==> src/rtl/handle_remote_init_draw.sv <==
// Receive side of the opening deal: applies the opponent's 14 DRAW_CARD messages as map writes plus card-pool takes.
// Latency: inter_en at N -> write/take strobes at N+1 -> remote_ready again at N+2; done pulses 1 cycle after STATE_TURN.
// Backpressure: remote_ready low outside WAIT_MSG/WAIT_TURN; messages arriving then are dropped. Optional checks: REMOTE_INIT_CHECK_EN.
module handle_remote_init_draw #(
    parameter bit         PLAYER            = 1'b0,  // 0 = P1, 1 = P2
    parameter logic [3:0] GAME_P1_INIT_DRAW = 4'd1,
    parameter logic [3:0] GAME_P2_INIT_DRAW = 4'd2,
    parameter logic [3:0] MSG_DRAW_CARD     = 4'd1,
    parameter logic [3:0] MSG_STATE_TURN    = 4'd2
) (
    input  logic         clk,
    input  logic         rst,
    input  logic         interboard_rst,
    input  logic         remote_init_en,
    input  logic [3:0]   cur_game_state,
    input  logic         inter_en,
    input  logic [3:0]   inter_msg_type,
    input  logic [5:0]   inter_card,
    input  logic [4:0]   inter_block_x,
    input  logic [2:0]   inter_block_y,
    input  logic [105:0] available_card,
    output logic         remote_ready,
    output logic         map_wr_en,
    output logic [4:0]   map_wr_x,
    output logic [2:0]   map_wr_y,
    output logic [5:0]   map_wr_card,
    output logic         card_take_en,
    output logic [5:0]   card_take_id,
    output logic [3:0]   draw_count,
    output logic         remote_init_done,
    output logic         remote_init_err
);

    localparam bit         P1         = 1'b0;
    localparam logic [3:0] INIT_DRAWS = 4'd14;

`ifdef REMOTE_INIT_CHECK_EN
    localparam bit CHECK_EN = 1'b1;
`else
    localparam bit CHECK_EN = 1'b0;
`endif

    typedef enum logic [2:0] {
        S_IDLE,
        S_WAIT_MSG,
        S_APPLY,
        S_WAIT_TURN,
        S_FIN,
        S_ERR
    } state_t;

    state_t      state_q, state_d;
    logic [5:0]  hold_card_q, hold_card_d;
    logic [4:0]  hold_x_q, hold_x_d;
    logic [2:0]  hold_y_q, hold_y_d;
    logic [3:0]  draw_count_q, draw_count_d;

    logic        sync_rst;
    logic        opp_phase;
    logic        active;
    logic [6:0]  hi_idx;
    logic        card_present;
    logic        draw_bad;
    logic        apply_fire;

    assign sync_rst  = rst | interboard_rst;
    assign opp_phase = (PLAYER == P1) ? (cur_game_state == GAME_P2_INIT_DRAW)
                                      : (cur_game_state == GAME_P1_INIT_DRAW);
    assign active    = remote_init_en & opp_phase;

    // A card is in the pool if either of its two copy bits (card, card+53) is set.
    always_comb begin
        hi_idx       = {1'b0, inter_card} + 7'd53;
        card_present = available_card[inter_card];
        if (hi_idx < 7'd106) begin
            card_present = card_present | available_card[hi_idx];
        end
        draw_bad = CHECK_EN & ((inter_block_x > 5'd17) | ~card_present);
    end

    // Next-state and holding-register logic for the receive sequence.
    always_comb begin
        state_d      = state_q;
        hold_card_d  = hold_card_q;
        hold_x_d     = hold_x_q;
        hold_y_d     = hold_y_q;
        draw_count_d = draw_count_q;
        case (state_q)
            S_IDLE: begin
                draw_count_d = 4'd0;
                if (active) state_d = S_WAIT_MSG;
            end
            S_WAIT_MSG: begin
                if (!active) begin
                    state_d = S_IDLE;
                end else if (inter_en) begin
                    if (inter_msg_type == MSG_DRAW_CARD) begin
                        if (draw_bad) begin
                            state_d = S_ERR;
                        end else begin
                            hold_card_d = inter_card;
                            hold_x_d    = inter_block_x;
                            hold_y_d    = inter_block_y;
                            state_d     = S_APPLY;
                        end
                    end else if (CHECK_EN) begin
                        state_d = S_ERR;
                    end
                end
            end
            S_APPLY: begin
                // The strobe fires this cycle regardless of where we go next.
                draw_count_d = draw_count_q + 4'd1;
                if (!active) begin
                    state_d = S_IDLE;
                end else if (CHECK_EN && inter_en) begin
                    state_d = S_ERR;
                end else if (draw_count_d == INIT_DRAWS) begin
                    state_d = S_WAIT_TURN;
                end else begin
                    state_d = S_WAIT_MSG;
                end
            end
            S_WAIT_TURN: begin
                if (!active) begin
                    state_d = S_IDLE;
                end else if (inter_en) begin
                    if (inter_msg_type == MSG_STATE_TURN) begin
                        state_d = S_FIN;
                    end else if (CHECK_EN) begin
                        state_d = S_ERR;
                    end
                end
            end
            S_FIN: begin
                state_d = S_IDLE;
            end
            S_ERR: begin
                if (!remote_init_en) state_d = S_IDLE;
            end
            default: begin
                state_d = S_IDLE;
            end
        endcase
    end

    // Single state register; either reset source wins over every transition.
    always_ff @(posedge clk) begin
        if (sync_rst) begin
            state_q      <= S_IDLE;
            hold_card_q  <= 6'd0;
            hold_x_q     <= 5'd0;
            hold_y_q     <= 3'd0;
            draw_count_q <= 4'd0;
        end else begin
            state_q      <= state_d;
            hold_card_q  <= hold_card_d;
            hold_x_q     <= hold_x_d;
            hold_y_q     <= hold_y_d;
            draw_count_q <= draw_count_d;
        end
    end

    // Strobes come from the APPLY state and holding registers; a reset in that cycle suppresses them.
    always_comb begin
        apply_fire   = (state_q == S_APPLY) & ~sync_rst;
        map_wr_en    = apply_fire;
        card_take_en = apply_fire;
        map_wr_x     = apply_fire ? hold_x_q    : 5'd0;
        map_wr_y     = apply_fire ? hold_y_q    : 3'd0;
        map_wr_card  = apply_fire ? hold_card_q : 6'd0;
        card_take_id = apply_fire ? hold_card_q : 6'd0;
    end

    assign remote_ready     = (state_q == S_WAIT_MSG) | (state_q == S_WAIT_TURN);
    assign draw_count       = draw_count_q;
    assign remote_init_done = (state_q == S_FIN);

`ifdef REMOTE_INIT_CHECK_EN
    assign remote_init_err = (state_q == S_ERR);
`else
    assign remote_init_err = 1'b0;
`endif

endmodule
==> config.mk <==
export PLATFORM = asap7
export DESIGN_NAME = handle_remote_init_draw
export DESIGN_NICKNAME = d
export VERILOG_FILES = /design/src/rtl/handle_remote_init_draw.sv
export SDC_FILE = /design/constraint.sdc
export NUM_CORES = 1
export LEC_CHECK = 0
export ABC_AREA = 0
export ABC_CLOCK_PERIOD_IN_PS = 1090
export BUFFER_PORTS_ARGS = -buffer_cell BUFx2_ASAP7_75t_R
export CELL_PAD_IN_SITES_DETAIL_PLACEMENT = 2
export CELL_PAD_IN_SITES_GLOBAL_PLACEMENT = 2
export CORE_ASPECT_RATIO = 0.7
export CORE_MARGIN = 1.2
export CORE_UTILIZATION = 20
export CORNER = WC
export DETAILED_ROUTE_END_ITERATION = 6
export GPL_TIMING_DRIVEN = 1
export HOLD_SLACK_MARGIN = 12.0
export MAX_ROUTING_LAYER = M5
export PLACE_DENSITY = 0.85
export SLEW_MARGIN = 20
export SYNTH_ARGS = -nofsm -noshare
export SYNTH_HDL_FRONTEND = slang
export SYNTH_SLANG_ARGS = --single-unit
==> constraint.sdc <==
# times in ps, capacitances in fF
create_clock -name clk -period 1090 [get_ports clk]
set_input_delay 54.5 -clock clk [delete_from_list [all_inputs] [get_ports clk]]
set_output_delay 54.5 -clock clk [all_outputs]
set_load 1 [all_outputs]
==> asap7_excerpts/config.mk <==
# From asap7/config.mk (excerpt)
# A value set with ?= is a default, which the design's own settings replace.
export DONT_USE_CELLS          = *x1p*_ASAP7* *xp*_ASAP7*
export DONT_USE_CELLS          += SDF* ICG*
export IO_PLACER_H             ?= M4
export IO_PLACER_V             ?= M5
export MIN_ROUTING_LAYER       ?= M2
export MIN_CLK_ROUTING_LAYER   ?= M4
export MAX_ROUTING_LAYER       ?= M7
==> asap7_excerpts/tech.lef <==
# From asap7/lef/asap7_tech_1x_201209.lef (excerpt)
LAYER M1
  TYPE ROUTING ;
  DIRECTION VERTICAL ;
  PITCH 0.036 ;
  WIDTH 0.018 ;
END M1
LAYER M2
  TYPE ROUTING ;
  DIRECTION HORIZONTAL ;
  WIDTH 0.018 ;
  PITCH 0.045 0.036 ;
END M2
LAYER M3
  TYPE ROUTING ;
  DIRECTION VERTICAL ;
  PITCH 0.036 ;
  WIDTH 0.018 ;
END M3
LAYER M4
  TYPE ROUTING ;
  DIRECTION HORIZONTAL ;
  PITCH 0.048 ;
  WIDTH 0.024 ;
END M4
LAYER M5
  TYPE ROUTING ;
  DIRECTION VERTICAL ;
  PITCH 0.048 ;
  WIDTH 0.024 ;
END M5
LAYER M6
  TYPE ROUTING ;
  DIRECTION HORIZONTAL ;
  PITCH 0.064 ;
  WIDTH 0.032 ;
END M6
LAYER M7
  TYPE ROUTING ;
  DIRECTION VERTICAL ;
  PITCH 0.064 ;
  WIDTH 0.032 ;
  TYPE ROUTING ;
  DIRECTION VERTICAL ;
END M7
# From asap7/lef/asap7sc7p5t_28_R_1x_220121a.lef (excerpt)
SITE asap7sc7p5t
  CLASS CORE ;
  SIZE 0.054 BY 0.270 ;
END asap7sc7p5t
==> asap7_excerpts/setRC.tcl <==
# From asap7/setRC.tcl (excerpt)
# kohm/um and fF/um, for estimates until the routed wires are extracted.
set_layer_rc -layer M2 -resistance 4.62311E-02 -capacitance 1.84542E-01
set_layer_rc -layer M3 -resistance 3.63251E-02 -capacitance 1.53955E-01
set_layer_rc -layer M4 -resistance 2.03083E-02 -capacitance 1.89434E-01
set_layer_rc -layer M5 -resistance 1.93005E-02 -capacitance 1.71593E-01
set_layer_rc -layer M6 -resistance 1.18619E-02 -capacitance 1.76146E-01
set_layer_rc -layer M7 -resistance 1.25311E-02 -capacitance 1.47030E-01
set_wire_rc -signal -resistance 3.23151E-02 -capacitance 1.73323E-01
set_wire_rc -clock -resistance 5.13971E-02 -capacitance 1.44549E-01
==> asap7_excerpts/cells.lib <==
/* An excerpt, not the whole library; the values are those that the flow read. It holds, for a
   selection of cell families, the type with the most total area after synthesis (run 1). Some cells
   of the worst setup path after layout (run 1) are included. Some of that path's arcs have their
   delay table, with only the index points near the path's slews and loads. All files have the units
   and conditions of the first. Other cells, attributes and tables are omitted. */
/* asap7/lib/NLDM/asap7sc7p5t_INVBUF_RVT_SS_nldm_220122.lib.gz */
library (asap7sc7p5t_INVBUF_RVT_SS_nldm_211120) {
  delay_model : table_lookup;
  capacitive_load_unit (1,ff);
  leakage_power_unit : "1pW";
  time_unit : "1ps";
  voltage_unit : "1V";
  input_threshold_pct_fall : 50;
  input_threshold_pct_rise : 50;
  nom_temperature : 100;
  nom_voltage : 0.63;
  output_threshold_pct_fall : 50;
  output_threshold_pct_rise : 50;
  slew_lower_threshold_pct_fall : 10;
  slew_lower_threshold_pct_rise : 10;
  slew_upper_threshold_pct_fall : 90;
  slew_upper_threshold_pct_rise : 90;
  operating_conditions (PVT_0P63V_100C) {
    process : 1;
    temperature : 100;
    voltage : 0.63;
  }
  lu_table_template (delay_template_7x7_x1) {
    variable_1 : input_net_transition;
    variable_2 : total_output_net_capacitance;
  }
  cell (BUFx2_ASAP7_75t_R) {
    area : 0.0729;
    pin (Y) {
      direction : output;
      function : "A";
      timing () {
        related_pin : "A";
        timing_sense : positive_unate;
        timing_type : combinational;
        cell_fall (delay_template_7x7_x1) {
          index_1 ("20, 40");
          index_2 ("1.44, 2.88");
          values ( \
            "32.9584, 37.607", \
            "39.9892, 44.6455" \
          );
        }
      }
    }
    pin (A) {
      direction : input;
      capacitance : 0.5065;
    }
  }
  cell (BUFx4f_ASAP7_75t_R) {
    area : 0.11664;
    pin (Y) {
      direction : output;
      function : "A";
      timing () {
        related_pin : "A";
        timing_sense : positive_unate;
        timing_type : combinational;
        cell_rise (delay_template_7x7_x1) {
          index_1 ("40, 80, 160");
          index_2 ("5.76, 11.52");
          values ( \
            "40.6857, 50.2583", \
            "50.3963, 60.1132", \
            "64.1339, 74.0234" \
          );
        }
      }
    }
    pin (A) {
      direction : input;
      capacitance : 0.948612;
    }
  }
}
/* asap7/lib/NLDM/asap7sc7p5t_OA_RVT_SS_nldm_211120.lib.gz */
library (asap7sc7p5t_OA_RVT_SS_nldm_211120) {
  cell (OA211x2_ASAP7_75t_R) {
    area : 0.11664;
    leakage_power () {
      value : 2244.72;
    }
    pin (Y) {
      direction : output;
      function : "(A1 * B * C) + (A2 * B * C)";
    }
    pin (A1) {
      direction : input;
      capacitance : 0.452518;
    }
    pin (A2) {
      direction : input;
      capacitance : 0.481403;
    }
    pin (B) {
      direction : input;
      capacitance : 0.364942;
    }
    pin (C) {
      direction : input;
      capacitance : 0.375156;
    }
  }
}
/* asap7/lib/NLDM/asap7sc7p5t_SEQ_RVT_SS_nldm_220123.lib */
library (asap7sc7p5t_SEQ_RVT_SS_nldm_220123) {
  lu_table_template (delay_template_7x7) {
    variable_1 : input_net_transition;
    variable_2 : total_output_net_capacitance;
  }
  cell (DFFHQNx1_ASAP7_75t_R) {
    area : 0.2916;
    leakage_power () {
      value : 3148.24;
    }
    pin (QN) {
      direction : output;
      function : "IQN";
      timing () {
        related_pin : "CLK";
        timing_sense : non_unate;
        timing_type : rising_edge;
        cell_fall (delay_template_7x7) {
          index_1 ("10, 20, 40");
          index_2 ("2.88, 5.76, 11.52");
          values ( \
            "92.1511, 111.196, 142.39", \
            "95.7604, 114.813, 145.952", \
            "102.591, 121.647, 152.842" \
          );
        }
      }
    }
    pin (CLK) {
      direction : input;
      capacitance : 0.446638;
    }
    pin (D) {
      direction : input;
      capacitance : 0.524726;
    }
    ff (IQN,IQNN) {
      clocked_on : "CLK";
      next_state : "!D";
    }
  }
}
/* asap7/lib/NLDM/asap7sc7p5t_SIMPLE_RVT_SS_nldm_211120.lib.gz */
library (asap7sc7p5t_SIMPLE_RVT_SS_nldm_211120) {
  lu_table_template (delay_template_7x7_x1) {
    variable_1 : input_net_transition;
    variable_2 : total_output_net_capacitance;
  }
  cell (NAND2x1_ASAP7_75t_R) {
    area : 0.08748;
    leakage_power () {
      value : 1019.9;
    }
    pin (Y) {
      direction : output;
      function : "(!A) + (!B)";
      timing () {
        related_pin : "B";
        timing_sense : negative_unate;
        timing_type : combinational;
        cell_rise (delay_template_7x7_x1) {
          index_1 ("40, 80, 160");
          index_2 ("2.88, 5.76, 11.52");
          values ( \
            "39.2225, 57.8283, 94.6082", \
            "52.6255, 72.7843, 109.539", \
            "71.5333, 99.1841, 140.36" \
          );
        }
      }
    }
    pin (A) {
      direction : input;
      capacitance : 0.924899;
    }
    pin (B) {
      direction : input;
      capacitance : 0.924444;
    }
  }
  cell (NOR2x1_ASAP7_75t_R) {
    area : 0.08748;
    leakage_power () {
      value : 1352.53;
    }
    pin (Y) {
      direction : output;
      function : "(!A * !B)";
      timing () {
        related_pin : "B";
        timing_sense : negative_unate;
        timing_type : combinational;
        cell_fall (delay_template_7x7_x1) {
          index_1 ("20, 40, 80");
          index_2 ("0.72, 1.44");
          values ( \
            "15.4593, 19.281", \
            "20.5977, 25.8017", \
            "27.8939, 35.2207" \
          );
        }
      }
    }
    pin (A) {
      direction : input;
      capacitance : 0.940205;
    }
    pin (B) {
      direction : input;
      capacitance : 0.955654;
    }
  }
  cell (OR3x1_ASAP7_75t_R) {
    area : 0.08748;
    pin (Y) {
      direction : output;
      function : "(A) + (B) + (C)";
      timing () {
        related_pin : "C";
        timing_sense : positive_unate;
        timing_type : combinational;
        cell_rise (delay_template_7x7_x1) {
          index_1 ("40, 80");
          index_2 ("1.44, 2.88, 5.76");
          values ( \
            "36.9696, 46.4907, 65.1122", \
            "45.4454, 54.9813, 73.7287" \
          );
        }
      }
    }
    pin (A) {
      direction : input;
      capacitance : 0.549179;
    }
    pin (B) {
      direction : input;
      capacitance : 0.510903;
    }
    pin (C) {
      direction : input;
      capacitance : 0.511424;
    }
  }
}
* The excerpt's cells in the synthesized netlist (run 1)
Cells by type:
- DFFHQNx1 | count 21, area 6.124 um^2
- OA211x2 | count 15, area 1.750 um^2
- NOR2x1 | count 18, area 1.575 um^2
- NAND2x1 | count 17, area 1.487 um^2
- BUFx2 | count 18, area 1.312 um^2
- OR3x1 | count 3, area 0.262 um^2
- types not in the excerpt (22) | count 62, area 6.503 um^2
- total | count 154, area 19.012 um^2

* Worst setup path after layout (run 1), arc by arc
With extracted wires. A load is pins plus wire; the timer also models wire resistance, so a delay can differ from the table's value at that load.
Start of the path: path type reg2out, launch clock arrival 76.4 ps
Arc by arc:
- DFFHQNx1 | arc CLK->QN, transitions rise->fall, wire delay to the input 0.0 ps, input slew 39.3 ps, load 5.04 fF, arc delay 116.4 ps
- NAND2x1 | arc B->Y, transitions fall->rise, wire delay to the input 0.3 ps, input slew 78.4 ps, load 3.54 fF, arc delay 56.5 ps
- OR3x1 | arc C->Y, transitions rise->rise, wire delay to the input 0.5 ps, input slew 70.3 ps, load 4.78 fF, arc delay 64.7 ps
- BUFx4f | arc A->Y, transitions rise->rise, wire delay to the input 1.3 ps, input slew 76.8 ps, load 7.15 fF, arc delay 51.5 ps
- NOR2x1 | arc B->Y, transitions rise->fall, wire delay to the input 1.2 ps, input slew 34.0 ps, load 1.16 fF, arc delay 21.9 ps
- BUFx2 | arc A->Y, transitions fall->fall, wire delay to the input 0.1 ps, input slew 27.2 ps, load 1.22 fF, arc delay 34.8 ps
End of the path: arrival time 425.6 ps, data required time 1035.5 ps, slack 609.9 ps

==> qor.csv, run 1 <==
stage,metric,value,unit
status,result of the run,finished clean,
cells_and_area,utilization after layout,0.249,
yosys,share of Yosys cell area claimed by the top area cell type,0.322,
power_and_ir_drop,sequential fraction of design power,0.471,
yosys,mapped cell area,19.0,µm²
detailed_routing,average wire length per cell after detail routing,1.75,µm
sta,time the final worst path needs with I/O delays and setup,480,ps
sta,relative slew slack,0.353,
critical_path,Setup Crit Path Kind,reg -> out,
yosys,cell count after synthesis,154,
clocking,number of resized instances in the post-cts repair step,0,
clocking,H-Tree Level Count,1,
cells_and_area,fin nets,317,
sta,Max Clock Skew,3.59,ps
critical_path,required time of the critical path,1036,ps
place,RePlAce Congestion,0.563,
power_and_ir_drop,cell-internal power,0.0302,mW
clocking,clock transition at the registers of the reported paths,39,ps
die,starting density of the core,0.209,
cells_and_area,signed area change from the synthesized netlist to the final layout,19.1,%
sta,Highest Clock Rate,2080,MHz
detailed_routing,M4 Routed Length,35,µm
yosys,leading cell types by total area after synthesis,"DFFHQNx1, OA211x2, NOR2x1",
sta,setup violators final,0,
yosys,Avg Synthesized Cell Area,0.123,µm²
place,port buffer count,54,
hold_path,classification of the worst-slack hold path,in -> reg,
yosys,Post-synth ARST share,0,
detailed_routing,M3 WL,173,µm
critical_path,capturing element type of the critical path,output port,
clocking,clock buffer depth,2,
cells_and_area,number of inserted diodes,0,
die,number of I/O pins,162,
global_routing,total routing usage reported by global routing,0.0455,
critical_path,data arrival time of the critical path,426,ps
die,area inside the core boundary,90.9,µm²
detailed_routing,initial DRC count,29,
power_and_ir_drop,power per cell area,1680,nW/µm²
power_and_ir_drop,sw power,0.00746,mW
critical_path,maximum fanout along the worst path,7,
place,Detail Placement HPWL,343,µm
global_routing,vias in the first global route,1427,
yosys,Yosys cell types,28,
die,floorplan row count,29,
die,Die Span X,14.1,µm
detailed_routing,detailed-routing wirelength on M2,182,µm
yosys,register area share after synthesis,0.322,
yosys,top flip-flop cell by instance count after synthesis,DFFHQNx1,
global_routing,wire length of the first global-routing pass,670,µm
power_and_ir_drop,VDD IR-drop max,456,µV
die,die area,148,µm²
critical_path,Critical Path Start Type,flop,
yosys,top post-synthesis cells by count,"DFFHQNx1, BUFx2, NOR2x1",
detailed_routing,via count,1366,
power_and_ir_drop,leakage,312,nW
clocking,clock network latency to the later pin of the worst-skew pair,76,ps
yosys,Yosys Warn Count,1,
yosys,Yosys top cell by area,DFFHQNx1,
sta,unrepaired setup endpoints after global routing,false,
sta,Final TNS setup,0,ps
clocking,CTS Hold Buffers Added,0,
yosys,number of nets in the synthesized netlist,287,
detailed_routing,number of optimization iterations in the first detailed-route pass,2,
power_and_ir_drop,proportion of total power due to net switching,0.196,
die,vertical extent of the die,10.6,µm
clocking,Num Clock Sinks,21,
clocking,Post-CTS Setup Bufs,0,
detailed_routing,final wirelength,421,µm
clocking,TritonCTS clock tree,done,
sta,Worst Max-Slew Pin Slew,207,ps
yosys,cell with the most instances after synthesis,DFFHQNx1,
detailed_routing,via/cell ratio,5.67,
clocking,Num CTS Buffers,3,
global_routing,maximum number of pins on one net before global-route repair,29,
global_routing,total overflow reported by the global router,0,
detailed_routing,DRT antenna net count,0,
power_and_ir_drop,Clock power frac,0.459,
sta,pins over their slew limit,0,
flow_run,number of max-capacitance violations reported,0,
detailed_routing,DRC,0,
yosys,number of flip-flops and latches in the synthesized netlist,21,
sta,share of the clock period used by the worst path,0.440,
power_and_ir_drop,Logic pwr share,0.069,
cells_and_area,ratio of cells with drive above 1 in the final layout,0.492,
sta,total count of hold-check failures in the final report,0,
clocking,root cell of the clock tree,BUFx4,
[power groups by stage]
stage               clock network [mW]  logic [mW]  registers (mW)
finish                          0.0174     0.00264          0.0179
floorplan                            0     0.00122          0.0187
global route                    0.0183     0.00278          0.0179
detailed placement                   0     0.00267          0.0187
global placement                     0     0.00263          0.0187
CTS                             0.0177     0.00267          0.0179
[state kept, by name, summed over array words and instances, names as in the netlist]
register     flops
hold_card_q      6
hold_x_q         5
draw_count       4
hold_y_q         3
state_q          3
[cells by family after synthesis]
| kind of cell | share of synthesized area |
|---|---|
| flops | 0.322 |
| compound gates | 0.196 |
| buf+inv | 0.180 |
| simple gates | 0.300 |
| other cells | 0.00230 |
[stage by stage]
stage / instance area [µm²] / hold WS (ps) / power (mW) / worst slack [ps] / cells
global placement: 21.7 / 106 / 0.0213 / 628 / 235
finish: 22.6 / 17.5 / 0.0380 / 610 / 241
detailed placement: 21.9 / 107 / 0.0213 / 695 / 237
global route: 22.6 / 17.2 / 0.0389 / 591 / 241
CTS: 22.6 / 18.3 / 0.0383 / 604 / 241
floorplan: 19.0 / 77.0 / 0.0199 / 683 / 154
[metal layers]
| layer | GRT usage | vias to the layer above | share of wire |
|---|---|---|---|
| M1 | - | 550 | - |
| M2 | 0.0792 | 707 | 0.43 |
| M3 | 0.0605 | 79 | 0.41 |
| M4 | 0.0129 | 30 | 0.083 |
| M5 | 0.0199 | 0 | 0.071 |
| M6 | - | 0 | 0 |
| M7 | - | - | 0 |
[path summary, 6_finish.rpt]
kind | slack, ps | end | from | cells past startpoint
worst max register to register | 691 | hold_y_q[0]$_SDFFE_PP0P_ | state_q[1]$_SDFFE_PP0P_ | 4
worst min-delay path | 18 | draw_count[3]$_SDFFE_PP0P_ | interboard_rst | 3
worst min register to register | 111 | draw_count[2]$_SDFFE_PP0P_ | draw_count[2]$_SDFFE_PP0P_ | 2
worst max-delay path | 610 | card_take_id[5] | state_q[0]$_SDFFE_PP0P_ | 5
[worst max-delay path, cell delays in order (launching register included)]
cell	delay (ps)
DFFHQNx1	116
NAND2x1	57
OR3x1	65
BUFx4f	52
NOR2x1	22
BUFx2	35
[placed cells by master, fill, tap and decap left out]
cell       n
BUFx2     54
DFFHQNx1  21
NOR2x1    18
NAND2x1   17
OA211x2   15
INVx1      9
AO21x1     8
AND3x1     5
OR3x1      3
OR4x1      3
AND2x2     3
AOI21x1    3
BUFx4      3
AND2x4     2
OR2x2      2
NAND2x2    2
AND4x1     2
OA21x2     2
BUFx4f     2
INVx2      1
AND5x1     1
NOR3x2     1
OA31x2     1
AO31x2     1
AO221x1    1
AO32x1     1
TIELOx1    1
BUFx24     1
[area by class of cell]
type	count	area [µm²]
fill	495	68.3
multi-input combinational	91	9.42
sequential	21	6.12
timing repair buffer	56	4.17
tap	58	1.69
clock buffer	4	0.744
inverter	10	0.452
tie	1	0.0437
(Power assumes the default switching activity.)
==> inputs of run 2 (changes only) <==
ABC_CLOCK_PERIOD_IN_PS = 400   (was 1090)
CORE_UTILIZATION = 16   (was 20)
PLACE_DENSITY = 0.73   (was 0.85)
clock period = 400 ps   (was 1090 ps; I/O delays follow)
==> run 2 against run 1 <==
- cell count grew 20%
- worst hold slack lost 0.41 ps
- clock-buffer cell count is the same
- sequential cell count is the same
- largest cell class unchanged
==> qor.csv, run 2 (synthesis results as in run 1) <==
stage,metric,value,unit,change
sta,fin worst setup slack,17.2,ps,-593 ps
global_routing,vias in the first global route,1585,,+11%
sta,relative slew slack,0.551,,+0.198
detailed_routing,DRT antenna net count,0,,unchanged
cells_and_area,number of inserted diodes,0,,unchanged
critical_path,crit-path max cell delay,88,ps,-28 ps
clocking,clock network latency to the later pin of the worst-skew pair,78,ps,about the same
detailed_routing,number of optimization iterations in the first detailed-route pass,2,,unchanged
die,area inside the core boundary,115,µm²,+27%
detailed_routing,via count,1527,,+12%
die,floorplan row count,33,,+14%
sta,Max Clock Skew,4.41,ps,+0.821 ps
clocking,TritonCTS clock tree,done,,
cells_and_area,largest register by flop count,hold_card_q,,
global_routing,total overflow reported by the global router,0,,unchanged
global_routing,peak-usage layer in the global routing report,M2,,
cells_and_area,utilization after layout,0.222,,-0.0272
clocking,Num Clock Sinks,21,,unchanged
hold_path,classification of the worst-slack hold path,in -> reg,,
clocking,root cell of the clock tree,BUFx4,,
critical_path,capturing element type of the critical path,flop,,
detailed_routing,DRC,0,,unchanged
flow_run,number of max-capacitance violations reported,0,,unchanged
global_routing,maximum number of pins on one net before global-route repair,29,,unchanged
die,vertical extent of the die,11.5,µm,+9.1%
critical_path,cell chain of the critical path,BUFx2 -> AND2x2 -> OA31x2 -> AO31x2 -> AO221x1 -> AND3x1 -> AO21x1,,
sta,share of the clock period used by the worst path,0.957,,
sta,setup violators final,0,,unchanged
place,RePlAce Congestion,0.540,,-4.1%
detailed_routing,final wirelength,513,µm,+22%
cells_and_area,"flip-flop count of the largest register, all copies and words added",6,,unchanged
sta,pins over their slew limit,0,,unchanged
sta,worst hold slack across all endpoints,17.1,ps,-0.414 ps
die,starting density of the core,0.165,,-0.0445
detailed_routing,via/cell ratio,5.28,,-6.8%
critical_path,data arrival time of the critical path,443,ps,+17 ps
global_routing,wire length of the first global-routing pass,806,µm,+20%
sta,time the final worst path needs with I/O delays and setup,383,ps,
cells_and_area,"leading cell types in the layout, fill and taps excluded","BUFx2, DFFHQNx1, NOR2x1",,
clocking,Num CTS Buffers,3,,unchanged
place,port buffer count,54,,unchanged
power_and_ir_drop,leakage,354,nW,+13%
critical_path,worst path buffer plus inverter count,1,,-1
place,Detail Placement HPWL,365,µm,+6.5%
critical_path,"Max stage delay cell, worst path",DFFHQNx1,,
clocking,H-Tree Level Count,1,,unchanged
cells_and_area,ratio of cells with drive above 1 in the final layout,0.583,,+0.0912
die,Die Span X,15.4,µm,+9.8%
sta,total count of hold-check failures in the final report,0,,unchanged
global_routing,grt M4 use,0.0189,,+0.00604
power_and_ir_drop,power per cell area,3730,nW/µm²,+120%
sta,Final TNS setup,0,ps,unchanged
place,worst slack at placement,22.8,ps,-672 ps
critical_path,largest delay contributor family on the critical path,compound AO/OA/AOI/OAI gates,,
die,number of I/O pins,162,,unchanged
critical_path,Critical Path Start Type,flop,,
power_and_ir_drop,total design power,0.0956,mW,+150%
critical_path,required time of the critical path,460,ps,-575 ps
global_routing,GR M2 Demand/Resource,0.0789,,-0.000315
cells_and_area,fin nets,357,,+13%
cells_and_area,signed area change from the synthesized netlist to the final layout,34.7,%,
sta,Highest Clock Rate,2610,MHz,
critical_path,Setup Crit Path Kind,reg -> reg,,
clocking,clock transition at the registers of the reported paths,37,ps,-2 ps
global_routing,M3 capacity usage during global routing,0.0639,,+0.00333
power_and_ir_drop,VDD IR-drop max,1030,µV,+130%
detailed_routing,average wire length per cell after detail routing,1.78,µm,+1.6%
detailed_routing,initial DRC count,21,,-28%
die,die area,178,µm²,+20%
status,result of the run,finished clean,,
sta,Worst Max-Slew Pin Slew,144,ps,-63.4 ps
clocking,clock buffer depth,2,,unchanged
critical_path,maximum fanout along the worst path,6,,-1
global_routing,total routing usage reported by global routing,0.0452,,-0.000266
cells_and_area,"leading cell type in the layout, fill and taps excluded",BUFx2,,
-- run 2: report_power, final --
part	switching (mW)	internal, mW
combinational	0.00424	0.00668
clock	0.0169	0.0188
sequential	0.0000132	0.0486
-- run 2: per-layer routing --
| metal | part of all wire | vias up | routed length (µm) |
|---|---|---|---|
| M2 | 0.44 | 794 | 227 |
| M3 | 0.44 | 75 | 224 |
| M7 | 0 | - | 0 |
| M4 | 0.076 | 28 | 39 |
| M5 | 0.043 | 0 | 22 |
| M6 | 0 | 0 | 0 |
| M1 | - | 630 | - |
-- run 2: final cells by class --
type,instances,area (µm²)
tap,66,1.92
sequential,21,6.12
clock buffer,4,0.510
multi-input combinational,91,9.42
tie,1,0.0437
fill,619,89.9
timing repair buffer,96,7.14
inverter,10,0.452
-- run 2: worst paths after layout --
check                        startpoint                    endpoint  slack, ps  cells past startpoint
min                    inter_block_x[3]    hold_x_q[3]$_SDFFE_PP0P_         17                      3
min reg2reg  draw_count[3]$_SDFFE_PP0P_  draw_count[3]$_SDFFE_PP0P_        114                      3
max reg2reg     state_q[1]$_SDFFE_PP0P_     state_q[2]$_SDFFE_PP0P_         17                      7
max             state_q[1]$_SDFFE_PP0P_     state_q[2]$_SDFFE_PP0P_         17                      7
-- run 2: repair_timing --
action,4_1_cts,5_1_grt
hold endpoints to repair,17,3
pin swaps,1,0
resized for setup,1,2
hold buffers,30,3
endpoints found under the setup margin,22,15
setup buffers,4,0
-- run 2: worst register-to-register path, delay by kind of cell, from the launching register on --
| family | cells | stage delay [ps] |
|---|---|---|
| AND/OR/NAND/NOR | 2 | 78 |
| buffers and inverters | 1 | 47 |
| flip-flops | 1 | 88 |
| AO/OA/AOI/OAI | 4 | 153 |
-- run 2: metrics by stage --
| stage | cell area (µm²) | instances |
|---|---|---|
| 3_5_place_dp | 22.4 | 248 |
| 3_3_place_gp | 22.4 | 248 |
| 2_1_floorplan | 19.0 | 154 |
| 5_1_grt | 25.6 | 289 |
| 6_report | 25.6 | 289 |
| 4_1_cts | 25.4 | 286 |
==> inputs of run 3 (changes only) <==
RECOVER_POWER = 25   (was not set)
==> run 3 against run 2 <==
- setup slack did not move
- non-clock buffer count did not move
- sequential power barely moved
- highest routed layer unchanged
- clock skew did not move
- critical path depth did not move
- clock-buffer cell count did not move
- routed wire length did not move
- fmax did not move
==> qor.csv, run 3 (synthesis results as in run 1) <==
stage,metric,value,unit,change
status,result of the run,finished clean,,
detailed_routing,number of optimization iterations in the first detailed-route pass,2,,unchanged
power_and_ir_drop,total design power,0.0956,mW,about the same
global_routing,maximum number of pins on one net before global-route repair,29,,unchanged
critical_path,depth of the worst register-to-register path,7,,unchanged
cells_and_area,storage element area,6.12,µm²,unchanged
global_routing,total overflow reported by the global router,0,,unchanged
place,Detail Placement HPWL,365,µm,unchanged
critical_path,Setup Crit Path Kind,reg -> reg,,
sta,Highest Clock Rate,2610,MHz,unchanged
die,die area,178,µm²,unchanged
critical_path,data arrival time of the critical path,443,ps,about the same
detailed_routing,via count,1527,,unchanged
clocking,Num CTS Buffers,3,,unchanged
clocking,clock transition at the registers of the reported paths,37,ps,about the same
cells_and_area,ratio of cells with drive above 1 in the final layout,0.578,,-0.00448
cells_and_area,signed area change from the synthesized netlist to the final layout,34.7,%,about the same
critical_path,end of the worst register-to-register path,state_q[2]$_SDFFE_PP0P_,,
power_and_ir_drop,VDD IR-drop max,1030,µV,about the same
sta,time the final worst path needs with I/O delays and setup,383,ps,unchanged
critical_path,start point of the critical path,state_q[1]$_SDFFE_PP0P_,,
cells_and_area,"leading cell types in the layout, fill and taps excluded","BUFx2, DFFHQNx1, NOR2x1",,
sta,Worst Max-Slew Pin Slew,144,ps,unchanged
cells_and_area,fin nets,357,,unchanged
detailed_routing,initial DRC count,21,,unchanged
critical_path,maximum fanout along the worst path,6,,unchanged
clocking,TritonCTS clock tree,done,,
place,RePlAce Congestion,0.540,,unchanged
die,vertical extent of the die,11.5,µm,unchanged
sta,fin worst setup slack,17.2,ps,unchanged
cells_and_area,area of the multi-input gates,9.42,µm²,unchanged
critical_path,reg-to-reg startpoint,state_q[1]$_SDFFE_PP0P_,,
flow_run,number of max-capacitance violations reported,0,,unchanged
power_and_ir_drop,leakage,353,nW,-0.27%
global_routing,total routing usage reported by global routing,0.0452,,unchanged
sta,total count of hold-check failures in the final report,0,,unchanged
cells_and_area,"flip-flop count of the largest register, all copies and words added",6,,unchanged
cells_and_area,largest register by flop count,hold_card_q,,
die,floorplan row count,33,,unchanged
critical_path,register-to-register setup slack,17,ps,about the same
critical_path,Critical Path Start Type,flop,,
global_routing,wire length of the first global-routing pass,806,µm,unchanged
die,area inside the core boundary,115,µm²,unchanged
detailed_routing,via/cell ratio,5.28,,unchanged
place,worst slack at placement,22.8,ps,unchanged
clocking,Num Clock Sinks,21,,unchanged
cells_and_area,number of inserted diodes,0,,unchanged
die,starting density of the core,0.165,,unchanged
sta,setup violators final,0,,unchanged
detailed_routing,final wirelength,513,µm,unchanged
global_routing,vias in the first global route,1585,,unchanged
die,Die Span X,15.4,µm,unchanged
critical_path,required time of the critical path,460,ps,about the same
sta,relative slew slack,0.551,,unchanged
sta,Max Clock Skew,4.41,ps,unchanged
sta,share of the clock period used by the worst path,0.957,,unchanged
critical_path,capturing element type of the critical path,flop,,
sta,pins over their slew limit,0,,unchanged
cells_and_area,"leading cell type in the layout, fill and taps excluded",BUFx2,,
critical_path,end of the critical path,state_q[2]$_SDFFE_PP0P_,,
place,port buffer count,54,,unchanged
power_and_ir_drop,power per cell area,3740,nW/µm²,about the same
hold_path,classification of the worst-slack hold path,in -> reg,,
detailed_routing,DRT antenna net count,0,,unchanged
detailed_routing,average wire length per cell after detail routing,1.78,µm,unchanged
cells_and_area,Fillers,620,,+0.16%
clocking,H-Tree Level Count,1,,unchanged
clocking,root cell of the clock tree,BUFx4,,
clocking,clock buffer depth,2,,unchanged
cells_and_area,utilization after layout,0.222,,about the same
detailed_routing,DRC,0,,unchanged
die,number of I/O pins,162,,unchanged
clocking,clock network latency to the later pin of the worst-skew pair,78,ps,about the same
==> run 3: cell count changes in the layout (fill, tap and decap cells not counted) <==
| cell | delta |
|---|---|
| INVx1 | +1 |
| INVx2 | -1 |
==> run 3: layout make-up <==
cell class,count,share of cell area
Multi-Input combinational cell,91,0.368
Inverter,10,0.0171
Timing Repair Buffer,96,0.279
Tap cell,66,0.0752
Tie cell,1,0.00171
Sequential cell,21,0.239
Clock buffer,4,0.0199
==> run 3: timing repair <==
action / in CTS / in global routing
setup endpoints to repair: 22 / 15
resized for setup: 1 / 2
setup buffers: 4 / 0
hold buffers: 30 / 3
endpoints found under the hold margin: 17 / 3
pin swaps: 1 / 0
==> run 3: where the power goes <==
group          switching (mW)  total (mW)  leakage, nW  internal, mW
Combinational         0.00424      0.0112          292       0.00668
Clock                  0.0169      0.0358         9.19        0.0188
Sequential          0.0000132      0.0487         52.5        0.0486
==> run 3: how the worst min path moves through the flow <==
| stage | from | end | slack (ps) | cells past startpoint |
|---|---|---|---|---|
| after CTS | inter_block_y[0] | hold_y_q[0]$_SDFFE_PP0P_ | 12 | 3 |
| after floorplan | interboard_rst | draw_count[2]$_SDFFE_PP0P_ | 43 | 2 |
| after global routing | inter_block_x[3] | hold_x_q[3]$_SDFFE_PP0P_ | 14 | 3 |
| after detailed placement | interboard_rst | draw_count[2]$_SDFFE_PP0P_ | 73 | 3 |
| final | inter_block_x[3] | hold_x_q[3]$_SDFFE_PP0P_ | 17 | 3 |
| after global placement | interboard_rst | draw_count[2]$_SDFFE_PP0P_ | 73 | 3 |
==> run 3: critical path, cell delays in order, from the launching register on <==
cell and delay [ps]:
DFFHQNx1 88, BUFx2 47, AND2x2 35, OA31x2 41, AO31x2 33, AO221x1 54
AND3x1 42, AO21x1 25
==> run 3: layer usage <==
layer  up-vias  routed length (µm)  global-route usage
M4          28                  39              0.0189
M1         630                   -                   -
M7           -                   0                   -
M6           0                   0                   -
M2         794                 227              0.0789
M5           0                  22             0.00807
M3          75                 224              0.0639
==> run 3: stage by stage <==
step | std cells | hold WS (ps) | instance area [µm²] | TNS [ps]
finish | 289 | 17.1 | 25.6 | 0
floorplan | 154 | 42.5 | 19.0 | 0
global placement | 248 | 72.8 | 22.4 | 0
global route | 289 | 14.1 | 25.6 | -2.31
detailed placement | 248 | 73.2 | 22.4 | 0
CTS | 286 | 12.2 | 25.4 | 0
